`src/rtl/alu_pkg.sv`:
```
// Shared op-code and state definitions for the ALU execute stage.
// The ALU control decoder must use the same alu_op_e values.
package alu_pkg;

    localparam int XLEN_DEFAULT = 64;

    typedef enum logic [3:0] {
        OP_AND = 4'b0000,
        OP_OR  = 4'b0001,
        OP_ADD = 4'b0010,
        OP_SUB = 4'b0110,
        OP_SLT = 4'b0111,
        OP_MUL = 4'b1000,
        OP_NOR = 4'b1100
    } alu_op_e;

    typedef enum logic [1:0] {
        ST_IDLE = 2'd0,
        ST_BUSY = 2'd1,
        ST_DONE = 2'd2
    } exec_state_e;

    // Multiplier always runs 64 shift-add steps, independent of XLEN
    localparam logic [5:0] MUL_LAST_STEP = 6'd63;

endpackage

```
`src/rtl/alu_mul_iter.sv`:
```
// Iterative shift-add multiplier, one partial product per cycle, 64 steps.
// product is the accumulator value after the current step; it is final while done is high.
module alu_mul_iter
    import alu_pkg::*;
#(
    parameter int XLEN = XLEN_DEFAULT
) (
    input  logic            clk,
    input  logic            rst_n,
    input  logic            start,
    input  logic [XLEN-1:0] a,
    input  logic [XLEN-1:0] b,
    output logic            done,
    output logic [XLEN-1:0] product
);

    logic            busy_q, busy_d;
    logic [5:0]      cnt_q, cnt_d;
    logic [XLEN-1:0] mcand_q, mcand_d;
    logic [XLEN-1:0] mplier_q, mplier_d;
    logic [XLEN-1:0] acc_q, acc_d;

    // Only the low XLEN bits are kept, so signed and unsigned operands agree
    assign product = acc_q + (mplier_q[0] ? mcand_q : '0);
    assign done    = busy_q && (cnt_q == MUL_LAST_STEP);

    always_comb begin
        busy_d   = busy_q;
        cnt_d    = cnt_q;
        mcand_d  = mcand_q;
        mplier_d = mplier_q;
        acc_d    = acc_q;
        if (start) begin
            busy_d   = 1'b1;
            cnt_d    = '0;
            mcand_d  = a;
            mplier_d = b;
            acc_d    = '0;
        end else if (busy_q) begin
            acc_d    = product;
            mcand_d  = mcand_q << 1;
            mplier_d = mplier_q >> 1;
            cnt_d    = cnt_q + 6'd1;
            if (done) busy_d = 1'b0;
        end
    end

    always_ff @(posedge clk or negedge rst_n) begin
        if (!rst_n) begin
            busy_q   <= 1'b0;
            cnt_q    <= '0;
            mcand_q  <= '0;
            mplier_q <= '0;
            acc_q    <= '0;
        end else begin
            busy_q   <= busy_d;
            cnt_q    <= cnt_d;
            mcand_q  <= mcand_d;
            mplier_q <= mplier_d;
            acc_q    <= acc_d;
        end
    end

endmodule

```
`src/rtl/alu_exec.sv`:
```
// ALU execute stage with valid/ready handshake; single-cycle ops plus optional
// iterative MUL compiled in by defining ALU_EXEC_MUL_EN.
module alu_exec
    import alu_pkg::*;
#(
    parameter int XLEN = XLEN_DEFAULT
) (
    input  logic            clk,
    input  logic            rst_n,
    input  logic            in_valid,
    output logic            in_ready,
    input  logic [3:0]      opControl,
    input  logic [XLEN-1:0] a,
    input  logic [XLEN-1:0] b,
    output logic            out_valid,
    input  logic            out_ready,
    output logic [XLEN-1:0] result,
    output logic            zero,
    output logic            illegal
);

    exec_state_e     state_q, state_d;
    logic [XLEN-1:0] result_q, result_d;
    logic            zero_q, zero_d;
    logic            illegal_q, illegal_d;

    logic [XLEN-1:0] alu_res;
    logic            alu_illegal;
    logic            is_mul;

    assign in_ready  = (state_q == ST_IDLE);
    assign out_valid = (state_q == ST_DONE);
    assign result    = result_q;
    assign zero      = zero_q;
    assign illegal   = illegal_q;

`ifdef ALU_EXEC_MUL_EN
    logic            mul_start;
    logic            mul_done;
    logic [XLEN-1:0] mul_product;

    assign is_mul    = (opControl == OP_MUL);
    assign mul_start = in_ready && in_valid && is_mul;

    alu_mul_iter #(.XLEN(XLEN)) u_mul (
        .clk     (clk),
        .rst_n   (rst_n),
        .start   (mul_start),
        .a       (a),
        .b       (b),
        .done    (mul_done),
        .product (mul_product)
    );
`else
    assign is_mul = 1'b0;
`endif

    always_comb begin
        alu_res     = '0;
        alu_illegal = 1'b0;
        case (opControl)
            OP_AND:  alu_res = a & b;
            OP_OR:   alu_res = a | b;
            OP_ADD:  alu_res = a + b;
            OP_SUB:  alu_res = a - b;
            OP_SLT:  alu_res = {{(XLEN-1){1'b0}}, ($signed(a) < $signed(b))};
            OP_NOR:  alu_res = ~(a | b);
            default: alu_illegal = 1'b1;
        endcase
    end

    always_comb begin
        state_d   = state_q;
        result_d  = result_q;
        zero_d    = zero_q;
        illegal_d = illegal_q;
        case (state_q)
            ST_IDLE: begin
                if (in_valid) begin
                    if (is_mul) begin
                        state_d = ST_BUSY;
                    end else begin
                        result_d  = alu_res;
                        zero_d    = (alu_res == '0);
                        illegal_d = alu_illegal;
                        state_d   = ST_DONE;
                    end
                end
            end
`ifdef ALU_EXEC_MUL_EN
            ST_BUSY: begin
                if (mul_done) begin
                    result_d  = mul_product;
                    zero_d    = (mul_product == '0);
                    illegal_d = 1'b0;
                    state_d   = ST_DONE;
                end
            end
`endif
            // Returning to IDLE here means no new op can be taken on this edge
            ST_DONE: begin
                if (out_ready) state_d = ST_IDLE;
            end
            default: state_d = ST_IDLE;
        endcase
    end

    always_ff @(posedge clk or negedge rst_n) begin
        if (!rst_n) begin
            state_q   <= ST_IDLE;
            result_q  <= '0;
            zero_q    <= 1'b0;
            illegal_q <= 1'b0;
        end else begin
            state_q   <= state_d;
            result_q  <= result_d;
            zero_q    <= zero_d;
            illegal_q <= illegal_d;
        end
    end

endmodule
```
`config.mk`:
```
export PLATFORM = asap7
export DESIGN_NAME = alu_exec
export DESIGN_NICKNAME = d
export VERILOG_FILES = /design/src/rtl/alu_pkg.sv /design/src/rtl/alu_mul_iter.sv /design/src/rtl/alu_exec.sv
export SDC_FILE = /design/constraint.sdc
export NUM_CORES = 1
export LEC_CHECK = 0
export ABC_AREA = 1
export BUFFER_PORTS_ARGS = -buffer_cell BUFx2_ASAP7_75t_R
export CORE_ASPECT_RATIO = 2
export CORE_MARGIN = 1
export CORE_UTILIZATION = 46
export CORNER = BC
export CTS_CLUSTER_DIAMETER = 15
export DETAILED_ROUTE_END_ITERATION = 6
export GPL_ROUTABILITY_DRIVEN = 0
export PLACE_DENSITY_LB_ADDON = 0.05
export SETUP_SLACK_MARGIN = 50.0
export SYNTH_ARGS = -nofsm -noshare
export SYNTH_HDL_FRONTEND = slang
export SYNTH_SLANG_ARGS = --single-unit
```
`constraint.sdc`:
```
# times in ps, capacitances in fF
create_clock -name clk -period 650 [get_ports clk]
set_clock_uncertainty 10 [all_clocks]
set_input_delay 65 -clock clk [delete_from_list [all_inputs] [get_ports clk]]
set_output_delay 65 -clock clk [all_outputs]
set_load 0.5 [all_outputs]
```
### Yosys cells after proc, flatten, opt, wreduce, memory -nomap -nowiden

Cells that the tools add are included.

* memory bits (writable): 0
* latch bits: 0
* memory bits (read-only): 0
* output and inout port bits: 68
* flip-flop bits (word level): 68
* memories: 0

* bitwise gates (word level): 3
* div/mod/pow operators: 0
* multiplexer cells: 5
* $mul: 0
* add/subtract/negate cells: 2
* reduce and logical (&&, ||, !) cells: 6
* equality and inequality tests: 8
* shift operators: 0
* order comparisons: 1

Operator list (number)
* 64-bit case mux with 6 select lines: 1
* 64-bit adder: 1
* 64-bit AND: 1
* 64-bit logical NOT: 1
* 64-bit less-than comparator: 1
* 64-bit inverter: 1
* 64-bit bitwise OR: 1
* 64-bit subtractor: 1
* 4-bit by 3-bit equality test with 1-bit output (second input constant): 2
* 6-bit OR reduction: 1
* 4-bit by 1-bit equality test with 1-bit output (second input constant): 1
* 4-bit by 2-bit equality test with 1-bit output (second input constant): 1
* 4-bit equality test (second input constant): 1
* 4-bit logical NOT: 1
* 2-bit two-way mux: 2
* 2-bit case mux with 2 select lines: 1
* 2-bit AND reduction: 2
* 2-bit equality test (second input constant): 1
* 2-bit logical NOT: 1
* 2-bit by 1-bit != test with 1-bit output (second input constant): 1
* 2-bit != test (second input constant): 1
* 1-bit two-way mux: 1

### Longest topological paths before layout

Gate-level depths: netlist of run 1.

* word-level depth: 4
* depth in mapped cells: 30

### Worst setup path before layout of run 1

OpenSTA, ideal clock, no wires.

* kind: input-to-reg
* start: input b[13]
* end: register zero_q (netlist: zero)
* arrival time: 433.4 ps
* data required time: 634.1 ps
* setup time: 5.9 ps
* stages on the path: 28
* slack: 200.7 ps
* cell sequence: BUFx3 -> XNOR2x2 -> NAND2x2 -> NOR2x1 -> NAND2x1 -> AOI21x1 -> OAI21x1 -> NAND2x1 -> NAND2x1 -> NAND2x1 -> AOI221x1 -> FAx1 -> INVx1 -> NAND3x1 -> NAND3x1 -> NOR2x1 -> NAND2x1 -> NOR2x1 -> NAND3x1 -> NOR2x1 -> NAND2x1 -> NOR2x1 -> NAND2x1 -> NOR2x1 -> NAND3x1 -> NOR2x1 -> NAND3x1 -> OAI21x1

* word-level cells in the longest chain between the ends: 4
* elaborated cells between the ends (all ways): 8

Ends and longest elaborated chain
* start, declared: RTL line alu_exec.sv:14 `input logic [XLEN-1:0] b,`
* branches (longest 2 deep; another with 64-bit subtractor)
* 64-bit case mux with 6 select lines (*): RTL line alu_exec.sv:61 `case (opControl)`
* 64-bit logical NOT (*): RTL line alu_exec.sv:84 `zero_d = (alu_res == '0);`
* end signal, assigned: RTL line alu_exec.sv:117 `zero_q <= zero_d;`
* end, declared: RTL line alu_exec.sv:24 `logic zero_q, zero_d;`

Every way passes the cells marked *.
A chain may end at the register's enable or synchronous reset.

### Worst setup path in the final report of run 1

* start: input a[11]
* end: register zero_q (netlist: zero)

* word-level cells in the longest chain between the ends: 4
* elaborated cells between the ends (all ways): 8

Ends and longest elaborated chain
* start, declared: RTL line alu_exec.sv:13 `input logic [XLEN-1:0] a,`
* branches (longest 2 deep; another with 64-bit subtractor)
* 64-bit case mux with 6 select lines (*): RTL line alu_exec.sv:61
* 64-bit logical NOT (*): RTL line alu_exec.sv:84

Marks and branches as above.

==> impl_metrics.json, run 1 <==
{
  "drc": 0,
  "critPathKind": "input pin to flip-flop",
  "ys_types": 42,
  "cts.sinks": 67,
  "synth.largest_area_cell": "NOR2x1",
  "fmax_mhz": 2140,
  "hold_viol": 0,
  "max_slew_margin_pct": 37.24,
  "wl_um": 9357,
  "arrival_ps": 495,
  "mostFrequentLayoutCell": "NOR2x1",
  "finalMaxSlewViolations": 0,
  "io_buffer_count": 203,
  "cts_hold_buf": 0,
  "cp-start-kind": "input pin",
  "synthTopCellsByArea": "NOR2x1, AOI21x1, NAND2x1",
  "cp_data_required_time_ps": 678,
  "rows": 131,
  "timing_worst_slew_pin_value_ps": 200.8,
  "fin_setup_tns_ps": 0,
  "ctsResizeCount": 0,
  "ys_seq_area_share_pct": 8.779,
  "end_kind": "flip-flop",
  "track_usage_pct": 15.20,
  "synth_area_per_cell_um2": 0.1007,
  "grt_setup_unrepaired": "no",
  "vdd_ir_drop_max_mv": 1.634,
  "crit_path_max_fanout": 8,
  "synth_area_um2": 289.3,
  "dieArea_um2": 739.3,
  "routed_via_density": 7.342,
  "grt_pass1_vias": 21790,
  "synth_seq_cells": 67,
  "clock-root-buffer": "BUFx8",
  "hp-class": "input pin to asynchronous set/reset pin",
  "cap_violations": 0,
  "setup_violations": 0,
  "layout_common_cells": "NOR2x1, INVx1, NAND2x1",
  "clkLatencyLatePin_ps": 47,
  "firstDrtPassIters": 4,
  "netlist_instances": 2873,
  "cts_buffers": 9,
  "grt_pass1_wl_um": 13270,
  "areaGrowthSynthToFinish_pct": 8.033,
  "pwr_density_cell_nw_per_um2": 3764,
  "drive_gt1_share_pct": 20.24,
  "worst_setup_hold_path_clk_slew_ps": 9,
  "synth_top_area_share_pct": 14.39,
  "power.static_leakage_nw": 181.3,
  "grt_max_degree": 57,
  "grt_overflow_total": 0,
  "start_util_pct": 46.32,
  "min_period_ps": 467.3,
  "post-cts-setup-buffers": 0,
  "drt_iter0_markers": 291,
  "antenna_cells": 0,
  "nets": 3227,
  "die_h_um": 37.47,
  "post-route-util_pct": 50.04,
  "post-route-period-util_pct": 71.90,
  "synthArstFlopShare_pct": 100.0,
  "cts_max_path_buffers": 2,
  "wl_per_cell_um": 2.789,
  "detail-route-antenna-nets": 0,
  "outcome": "complete, no violations",
  "boundaryPins": 204,
  "dpl.hpwl_um": 8368,
  "core_um2": 624.6,
  "yosys_warnings": 1,
  "dr_total_vias": 24630,
  "synth_ff_type": "DFFASRHQNx1",
  "die_width_um": 19.73,
  "cts_tree": "done",
  "cts_max_level": 3,
  "p_total_w": 0.001177
}
==> through the flow <==
step | worst slack [ps] | cell area, um2 | std cells | hold slack [ps]
detailed placement | 138.2 | 308.8 | 3339 | 28.69
floorplan | 200.7 | 292.2 | 2939 | 26.88
finish | 182.7 | 312.6 | 3355 | 10.76
global route | 162.0 | 312.6 | 3355 | 10.05
global placement | 139.7 | 308.8 | 3339 | 28.18
CTS | 185.0 | 312.6 | 3355 | 7.234
==> synthesized netlist by cell type (2+ instances only) <==
master,n
AND2x2,131
AND2x4,2
AND3x1,17
AO21x1,161
AO21x2,2
AO221x1,7
AO32x1,23
AOI211x1,6
AOI21x1,347
AOI221x1,4
AOI22x1,13
BUFx2,40
BUFx3,21
BUFx4f,8
BUFx5,3
BUFx6f,8
DFFASRHQNx1,67
FAx1,3
INVx1,456
INVx2,17
MAJx2,14
NAND2x1,444
NAND2x2,31
NAND3x1,36
NOR2x1,476
NOR2x2,28
NOR3x1,14
OA21x2,36
OAI21x1,316
OAI22x1,4
OR2x2,28
OR4x1,3
XNOR2x2,35
XOR2x1,2
XOR2x2,63
==> layer usage <==
layer	wire, um	up-vias	GRT usage (%)	part of all wire, %
M1	-	9528	-	-
M2	3369	13540	33.79	36
M3	4805	1425	33.12	51
M4	850	142	2.518	9.1
M5	331	0	3.832	3.5
M6	0	0	0	0
M7	0	-	0	0
==> layout make-up <==
type | count | area, um2
multi-input combinational | 2251 | 235.7
clock inverter | 4 | 0.3499
fill | 3892 | 312.0
tie | 67 | 2.931
tap | 262 | 7.640
timing repair buffer | 218 | 16.17
inverter | 474 | 21.02
clock buffer | 12 | 3.383
sequential | 67 | 25.40
==> logic make-up after synthesis <==
kind of cell,after synthesis,share of synthesized area (%)
simple gates,1212,39.16
compound gates,922,35.89
buf+inv,554,9.752
xor+xnor,100,5.554
flops,67,8.779
fa+ha+maj,17,0.8466
other cells,1,0.01512
==> power breakdown <==
group / internal [W] / switching (W)
combinational: 0.000277 / 0.000509
sequential: 0.000150 / 0.0000156
clock: 0.000150 / 0.0000747
total: 0.000577 / 0.000600
==> state kept, by name, indices dropped and copies added, names as in the netlist <==
signal / flops
result: 64
illegal: 1
state_q: 1
zero: 1
==> worst max-delay path: stages <==
cell and delay [ps]:
BUFx2 19, XNOR2x2 43, NAND2x1 23, NOR2x1 18
NAND2x1 19, AOI21x1 10, OAI21x1 13, NAND2x1 18
NAND2x1 18, NAND2x1 13, AOI221x1 21, FAx1 19
INVx1 12, NAND3x1 10, NAND3x1 12, NOR2x1 15
NAND2x1 13, NOR2x1 11, NAND3x1 15, NOR2x1 10
NAND2x1 10, NOR2x1 11, NAND2x1 10, NOR2x1 11
NAND3x1 11, NOR2x1 15, NAND3x1 12, OAI21x1 8
==> final timing paths <==
check	slack, ps	depth (start not counted)	from	end
worst max-delay path	183	28	a[11]	zero
worst min-delay path	11	1	rst_n	result[4]
worst max register to register	327	4	state_q[1]	illegal
worst min register to register	28	1	illegal	illegal
max in group asynchronous	522	2	rst_n	result[60]
min in group clk	13	2	out_ready	state_q[1]
Note: power is estimated with default switching activity, not from simulation.
==> inputs of run 2 (changes only) <==
- clock period: 650 -> 390 ps (I/O delays scaled with it)
==> run 2 against run 1 <==
The run now ends with setup timing unresolved. Sequential power increased by 67%. Core utilization up 6.1 points. Register-to-register slack worse by 210 ps. Sequential cell count did not move. Wire length increased by 1.8%. Cell area is 12% higher. Critical path depth is 1 higher. Non-clock buffer count is 417 higher. Setup slack worse by 180 ps. First-iteration DRC count grew 33%. Combinational power increased by 88%. Global-route usage grew 0.33 points.
==> impl_metrics.json, run 2 (same netlist as run 1, synthesis figures left out) <==
{
  "dieArea_um2": 739.3,
  "cp-start-kind": "input pin",
  "drc": 0,
  "worst_setup_hold_path_clk_slew_ps": 9,
  "reg2reg_slack_ps": 121,
  "cp_common_cell": "NOR2x1",
  "outcome": "finished with violations",
  "dp_slack_ps": -50.37,
  "pwr_density_cell_nw_per_um2": 6017,
  "grt_setup_unrepaired": "yes",
  "start_util_pct": 46.32,
  "power.static_leakage_nw": 214.8,
  "hold_viol": 0,
  "setup_slack_ps": -2.169,
  "rows": 131,
  "timing_worst_slew_pin_value_ps": 201.3,
  "reg2regPathDepth": 6,
  "dpl.hpwl_um": 8660,
  "end_kind": "flip-flop",
  "critPathCapture": "zero",
  "violations": "setup timing",
  "grt_overflow_total": 0,
  "wl_m3_um": 4935,
  "post-route-util_pct": 56.13,
  "cts.sinks": 67,
  "cts_tree": "done",
  "hp-class": "input pin to asynchronous set/reset pin",
  "cp_slowest_cell": "AOI221x1",
  "die_width_um": 19.73,
  "rr_startpoint": "state_q[1]",
  "wl_per_cell_um": 2.525,
  "finalMaxSlewViolations": 0,
  "areaGrowthSynthToFinish_pct": 21.18,
  "crit_path_max_fanout": 3,
  "post-route-period-util_pct": 100.6,
  "largest_register_ffs": 64,
  "antenna_cells": 0,
  "vdd_ir_drop_max_mv": 2.938,
  "clock-root-buffer": "BUFx8",
  "mostFrequentLayoutCell": "NOR2x1",
  "core_um2": 624.6,
  "detail-route-antenna-nets": 0,
  "m4_length_um": 1005,
  "cp_data_required_time_ps": 418,
  "track_usage_pct": 15.53,
  "fmax_mhz": 2550,
  "wl_um": 9526,
  "drt_iter0_markers": 388,
  "drive_gt1_share_pct": 30.11,
  "cap_violations": 0,
  "min_period_ps": 392.2,
  "clkLatencyLatePin_ps": 46,
  "routed_via_density": 6.950,
  "grt_pass1_wl_um": 13710,
  "cts_buffers": 9,
  "io_buffer_count": 203,
  "r2r-end": "result[7]",
  "critPathLaunch": "b[37]",
  "critPathKind": "input pin to flip-flop",
  "boundaryPins": 204,
  "max_stage_delay_ps": 27,
  "cts_max_level": 3,
  "die_h_um": 37.47,
  "firstDrtPassIters": 4,
  "dr_total_vias": 26210,
  "nets": 3644,
  "layout_common_cells": "NOR2x1, INVx1, NAND2x1",
  "grt_max_degree": 76,
  "wirelength_m2_um": 3318,
  "grt_pass1_vias": 23690,
  "max_slew_margin_pct": 37.08,
  "setup_violations": 1,
  "cts_max_path_buffers": 2,
  "arrival_ps": 420
}
-- run 2: worst min path at each step --
stage / endpoint / slack (ps) / depth (start not counted)
after floorplan: illegal / 12 / 0
after global placement: result[34] / 28 / 1
after detailed placement: result[34] / 28 / 1
after CTS: result[9] / 4 / 1
after global routing: result[9] / 4 / 1
final: result[9] / 3 / 1
-- run 2: metal layers --
layer / vias up / global-route usage (%) / share of wire (%)
M7: - / 0.1953 / 0.15
M6: 2 / 0 / 0
M5: 2 / 3.098 / 2.6
M4: 144 / 2.949 / 11
M3: 1498 / 34.14 / 52
M2: 14210 / 34.40 / 35
M1: 10360 / - / -
-- run 2: worst max-delay path: cells and delay by family --
family | cells | cell delay (ps)
and+or+nand+nor | 19 | 230
AOI/OAI and AO/OA | 5 | 74
buffers and inverters | 4 | 50
adders and majority gates | 1 | 18
-- run 2: per-stage QoR --
step / std cells / instance area (um2) / hold slack [ps] / TNS [ps] / total power [W]
2_1_floorplan: 2939 / 292.3 / 12.10 / -29.06 / 0.001334
3_3_place_gp: 3749 / 345.8 / 27.95 / -48.37 / 0.001741
3_5_place_dp: 3749 / 345.8 / 28.24 / -50.37 / 0.001747
4_1_cts: 3772 / 350.0 / 3.842 / -0.7786 / 0.002104
5_1_grt: 3772 / 350.6 / 4.260 / -13.48 / 0.002180
6_report: 3772 / 350.6 / 2.861 / -2.169 / 0.002110
-- run 2: timing repair --
action	4_1_cts	5_1_grt
gates resized for setup	4	11
pin swaps	8	2
hold buffers	2	0
hold endpoints to repair	1	0
setup endpoints to repair	1	1
setup buffers	5	0
-- run 2: cell type report --
type                    count  area (um2)
inverters                 474       21.05
tie cells                  67       2.931
clock buffers              11       3.047
repair buffers            635       53.68
multi-input cells        2251       236.4
fillers                  3940       274.0
clock inverters             5      0.4228
well taps                 262       7.640
flip-flops and latches     67       25.40
-- run 2: report_power, final --
part | internal [W] | leakage [nW] | total [W] | switching [W]
registers | 0.000251 | 7.18 | 0.000277 | 0.0000262
clock network | 0.000225 | 3.34 | 0.000351 | 0.000126
logic | 0.000597 | 204 | 0.00148 | 0.000885
==> inputs of run 3 (changes only) <==
- CORE_MARGIN: 1 -> 1.5
==> run 3 against run 2 <==
The flow now finishes without violations. Clock power shrank 27%. Sequential power is essentially flat. Via count grew 4.4%. Critical path depth grew 1. Cell count grew 0.34%. Wire length grew 20%. Global-route usage grew 1.4 points. Non-clock buffer count grew 15. Die area grew 7.9%. Critical endpoint unchanged.
==> impl_metrics.json, run 3 (same netlist as run 1, synthesis figures left out) <==
{
  "mostFrequentLayoutCell": "NOR2x1",
  "hold_viol": 0,
  "cts_max_path_buffers": 2,
  "grt_pass1_vias": 25400,
  "largest_register_ffs": 64,
  "die_h_um": 38.47,
  "m4_length_um": 827,
  "arrival_ps": 412,
  "drive_gt1_share_pct": 30.27,
  "multiInputGateArea_um2": 236.1,
  "max_slew_margin_pct": 30.72,
  "nets": 3659,
  "drt_iter0_markers": 299,
  "place_inst": 3763,
  "cts.sinks": 67,
  "detail-route-antenna-nets": 0,
  "pwr_density_cell_nw_per_um2": 5894,
  "cp_data_required_time_ps": 422,
  "outcome": "complete, no violations",
  "cp_slowest_cell": "AOI221x1",
  "firstDrtPassIters": 4,
  "setup_violations": 0,
  "end_kind": "flip-flop",
  "grt_overflow_total": 0,
  "post-route-util_pct": 56.29,
  "wl_um": 11390,
  "register_area_um2": 25.40,
  "max_stage_delay_ps": 21,
  "antenna_cells": 0,
  "grt_setup_unrepaired": "yes",
  "cts_max_level": 3,
  "dpl.hpwl_um": 10300,
  "cp_common_cell": "NOR2x1",
  "vdd_ir_drop_max_mv": 2.406,
  "grt_pass1_wl_um": 15830,
  "holdWs_ps": 8.227,
  "placed_area_um2": 346.7,
  "power_frac_comb_pct": 74.2,
  "pwr-share-seq_pct": 13.4,
  "worst_setup_hold_path_clk_slew_ps": 14,
  "grt_max_degree": 42,
  "fin_area_um2": 349.9,
  "hp-class": "input pin to asynchronous set/reset pin",
  "wl_m3_um": 5968,
  "switching_share_pct": 52.33,
  "p_sw_w": 0.001079,
  "fin_cells": 3785,
  "clock-root-buffer": "BUFx8",
  "layout_common_cells": "NOR2x1, INVx1, NAND2x1",
  "fmax_mhz": 2631,
  "drc": 0,
  "rows": 130,
  "clkLatencyLatePin_ps": 48,
  "crit_path_max_fanout": 2,
  "areaGrowthSynthToFinish_pct": 20.96,
  "start_util_pct": 46.54,
  "min_period_ps": 380.0,
  "cts_buffers": 9,
  "intPower_w": 0.0009832,
  "track_usage_pct": 16.90,
  "cts_tree": "done",
  "die_width_um": 20.73,
  "cap_violations": 0,
  "p_clk_share_pct": 12.4,
  "fillers": 3956,
  "core_um2": 621.7,
  "wirelength_m2_um": 2943,
  "wl_per_cell_um": 3.010,
  "dr_total_vias": 27360,
  "finalMaxSlewViolations": 0,
  "io_buffer_count": 203,
  "boundaryPins": 204,
  "post-route-period-util_pct": 97.44,
  "critPathKind": "input pin to flip-flop",
  "cp-start-kind": "input pin",
  "power.static_leakage_nw": 213.4,
  "dieArea_um2": 797.5,
  "routed_via_density": 7.228,
  "timing_worst_slew_pin_value_ps": 221.7
}
run 3: layer usage:
layer | GRT usage (%) | part of all wire, % | vias up
M4 | 2.662 | 7.3 | 423
M6 | 0 | 0 | 4
M1 | - | - | 10390
M2 | 26.34 | 26 | 14850
M3 | 38.17 | 52 | 1688
M5 | 15.02 | 14 | 4
M7 | 0 | 0 | -
run 3: path summary, 6_finish.rpt:
check                        endpoint  slack (ps)  cells after the start        from
setup / recovery                 zero          10                     30       b[30]
hold / removal              result[7]           8                      3       rst_n
setup reg to reg            result[9]         132                      5  state_q[1]
hold reg to reg               illegal          28                      1     illegal
max in group asynchronous  result[58]         287                      4       rst_n
min in group clk           state_q[1]          10                      4   out_ready
run 3: metrics by stage:
stage          setup WS [ps]  TNS, ps  total power (W)
6_report               9.976        0         0.002063
5_1_grt               -2.988   -2.988         0.002128
4_1_cts                13.60        0         0.002061
3_5_place_dp          -42.39   -42.39         0.001799
3_3_place_gp          -44.48   -44.48         0.001790
2_1_floorplan         -29.06   -29.06         0.001334
run 3: power by group through the flow:
stage	logic [W]	registers [W]	clock network, W
after global placement	0.00151	0.000280	0
after global routing	0.00158	0.000279	0.000269
after detailed placement	0.00152	0.000281	0
after CTS	0.00152	0.000277	0.000259
final	0.00153	0.000276	0.000256
after floorplan	0.00106	0.000278	0
run 3: repair_timing:
item                                   in CTS  in global routing
setup endpoints to repair                   1                  1
hold buffers                                5                  0
endpoints found under the hold margin       5                  0
cloned                                      0                  0
resized for setup                           5                  5
pin swaps                                   6                  3
setup buffers                               1                  0
run 3: cell type report:
type / instances / share of cell area, %
repair buffers: 650 / 15.58
flip-flops and latches: 67 / 7.258
clock buffers: 10 / 0.5166
multi-input cells: 2251 / 67.47
well taps: 260 / 2.166
tie cells: 67 / 0.8374
inverters: 474 / 6.012
clock inverters: 6 / 0.1583
run 3: critical path: cells and delay by family:
family          cells  cell delay (ps)
simple gates       18              209
fa+ha+maj           1               17
buf+inv             5               54
compound gates      6               87
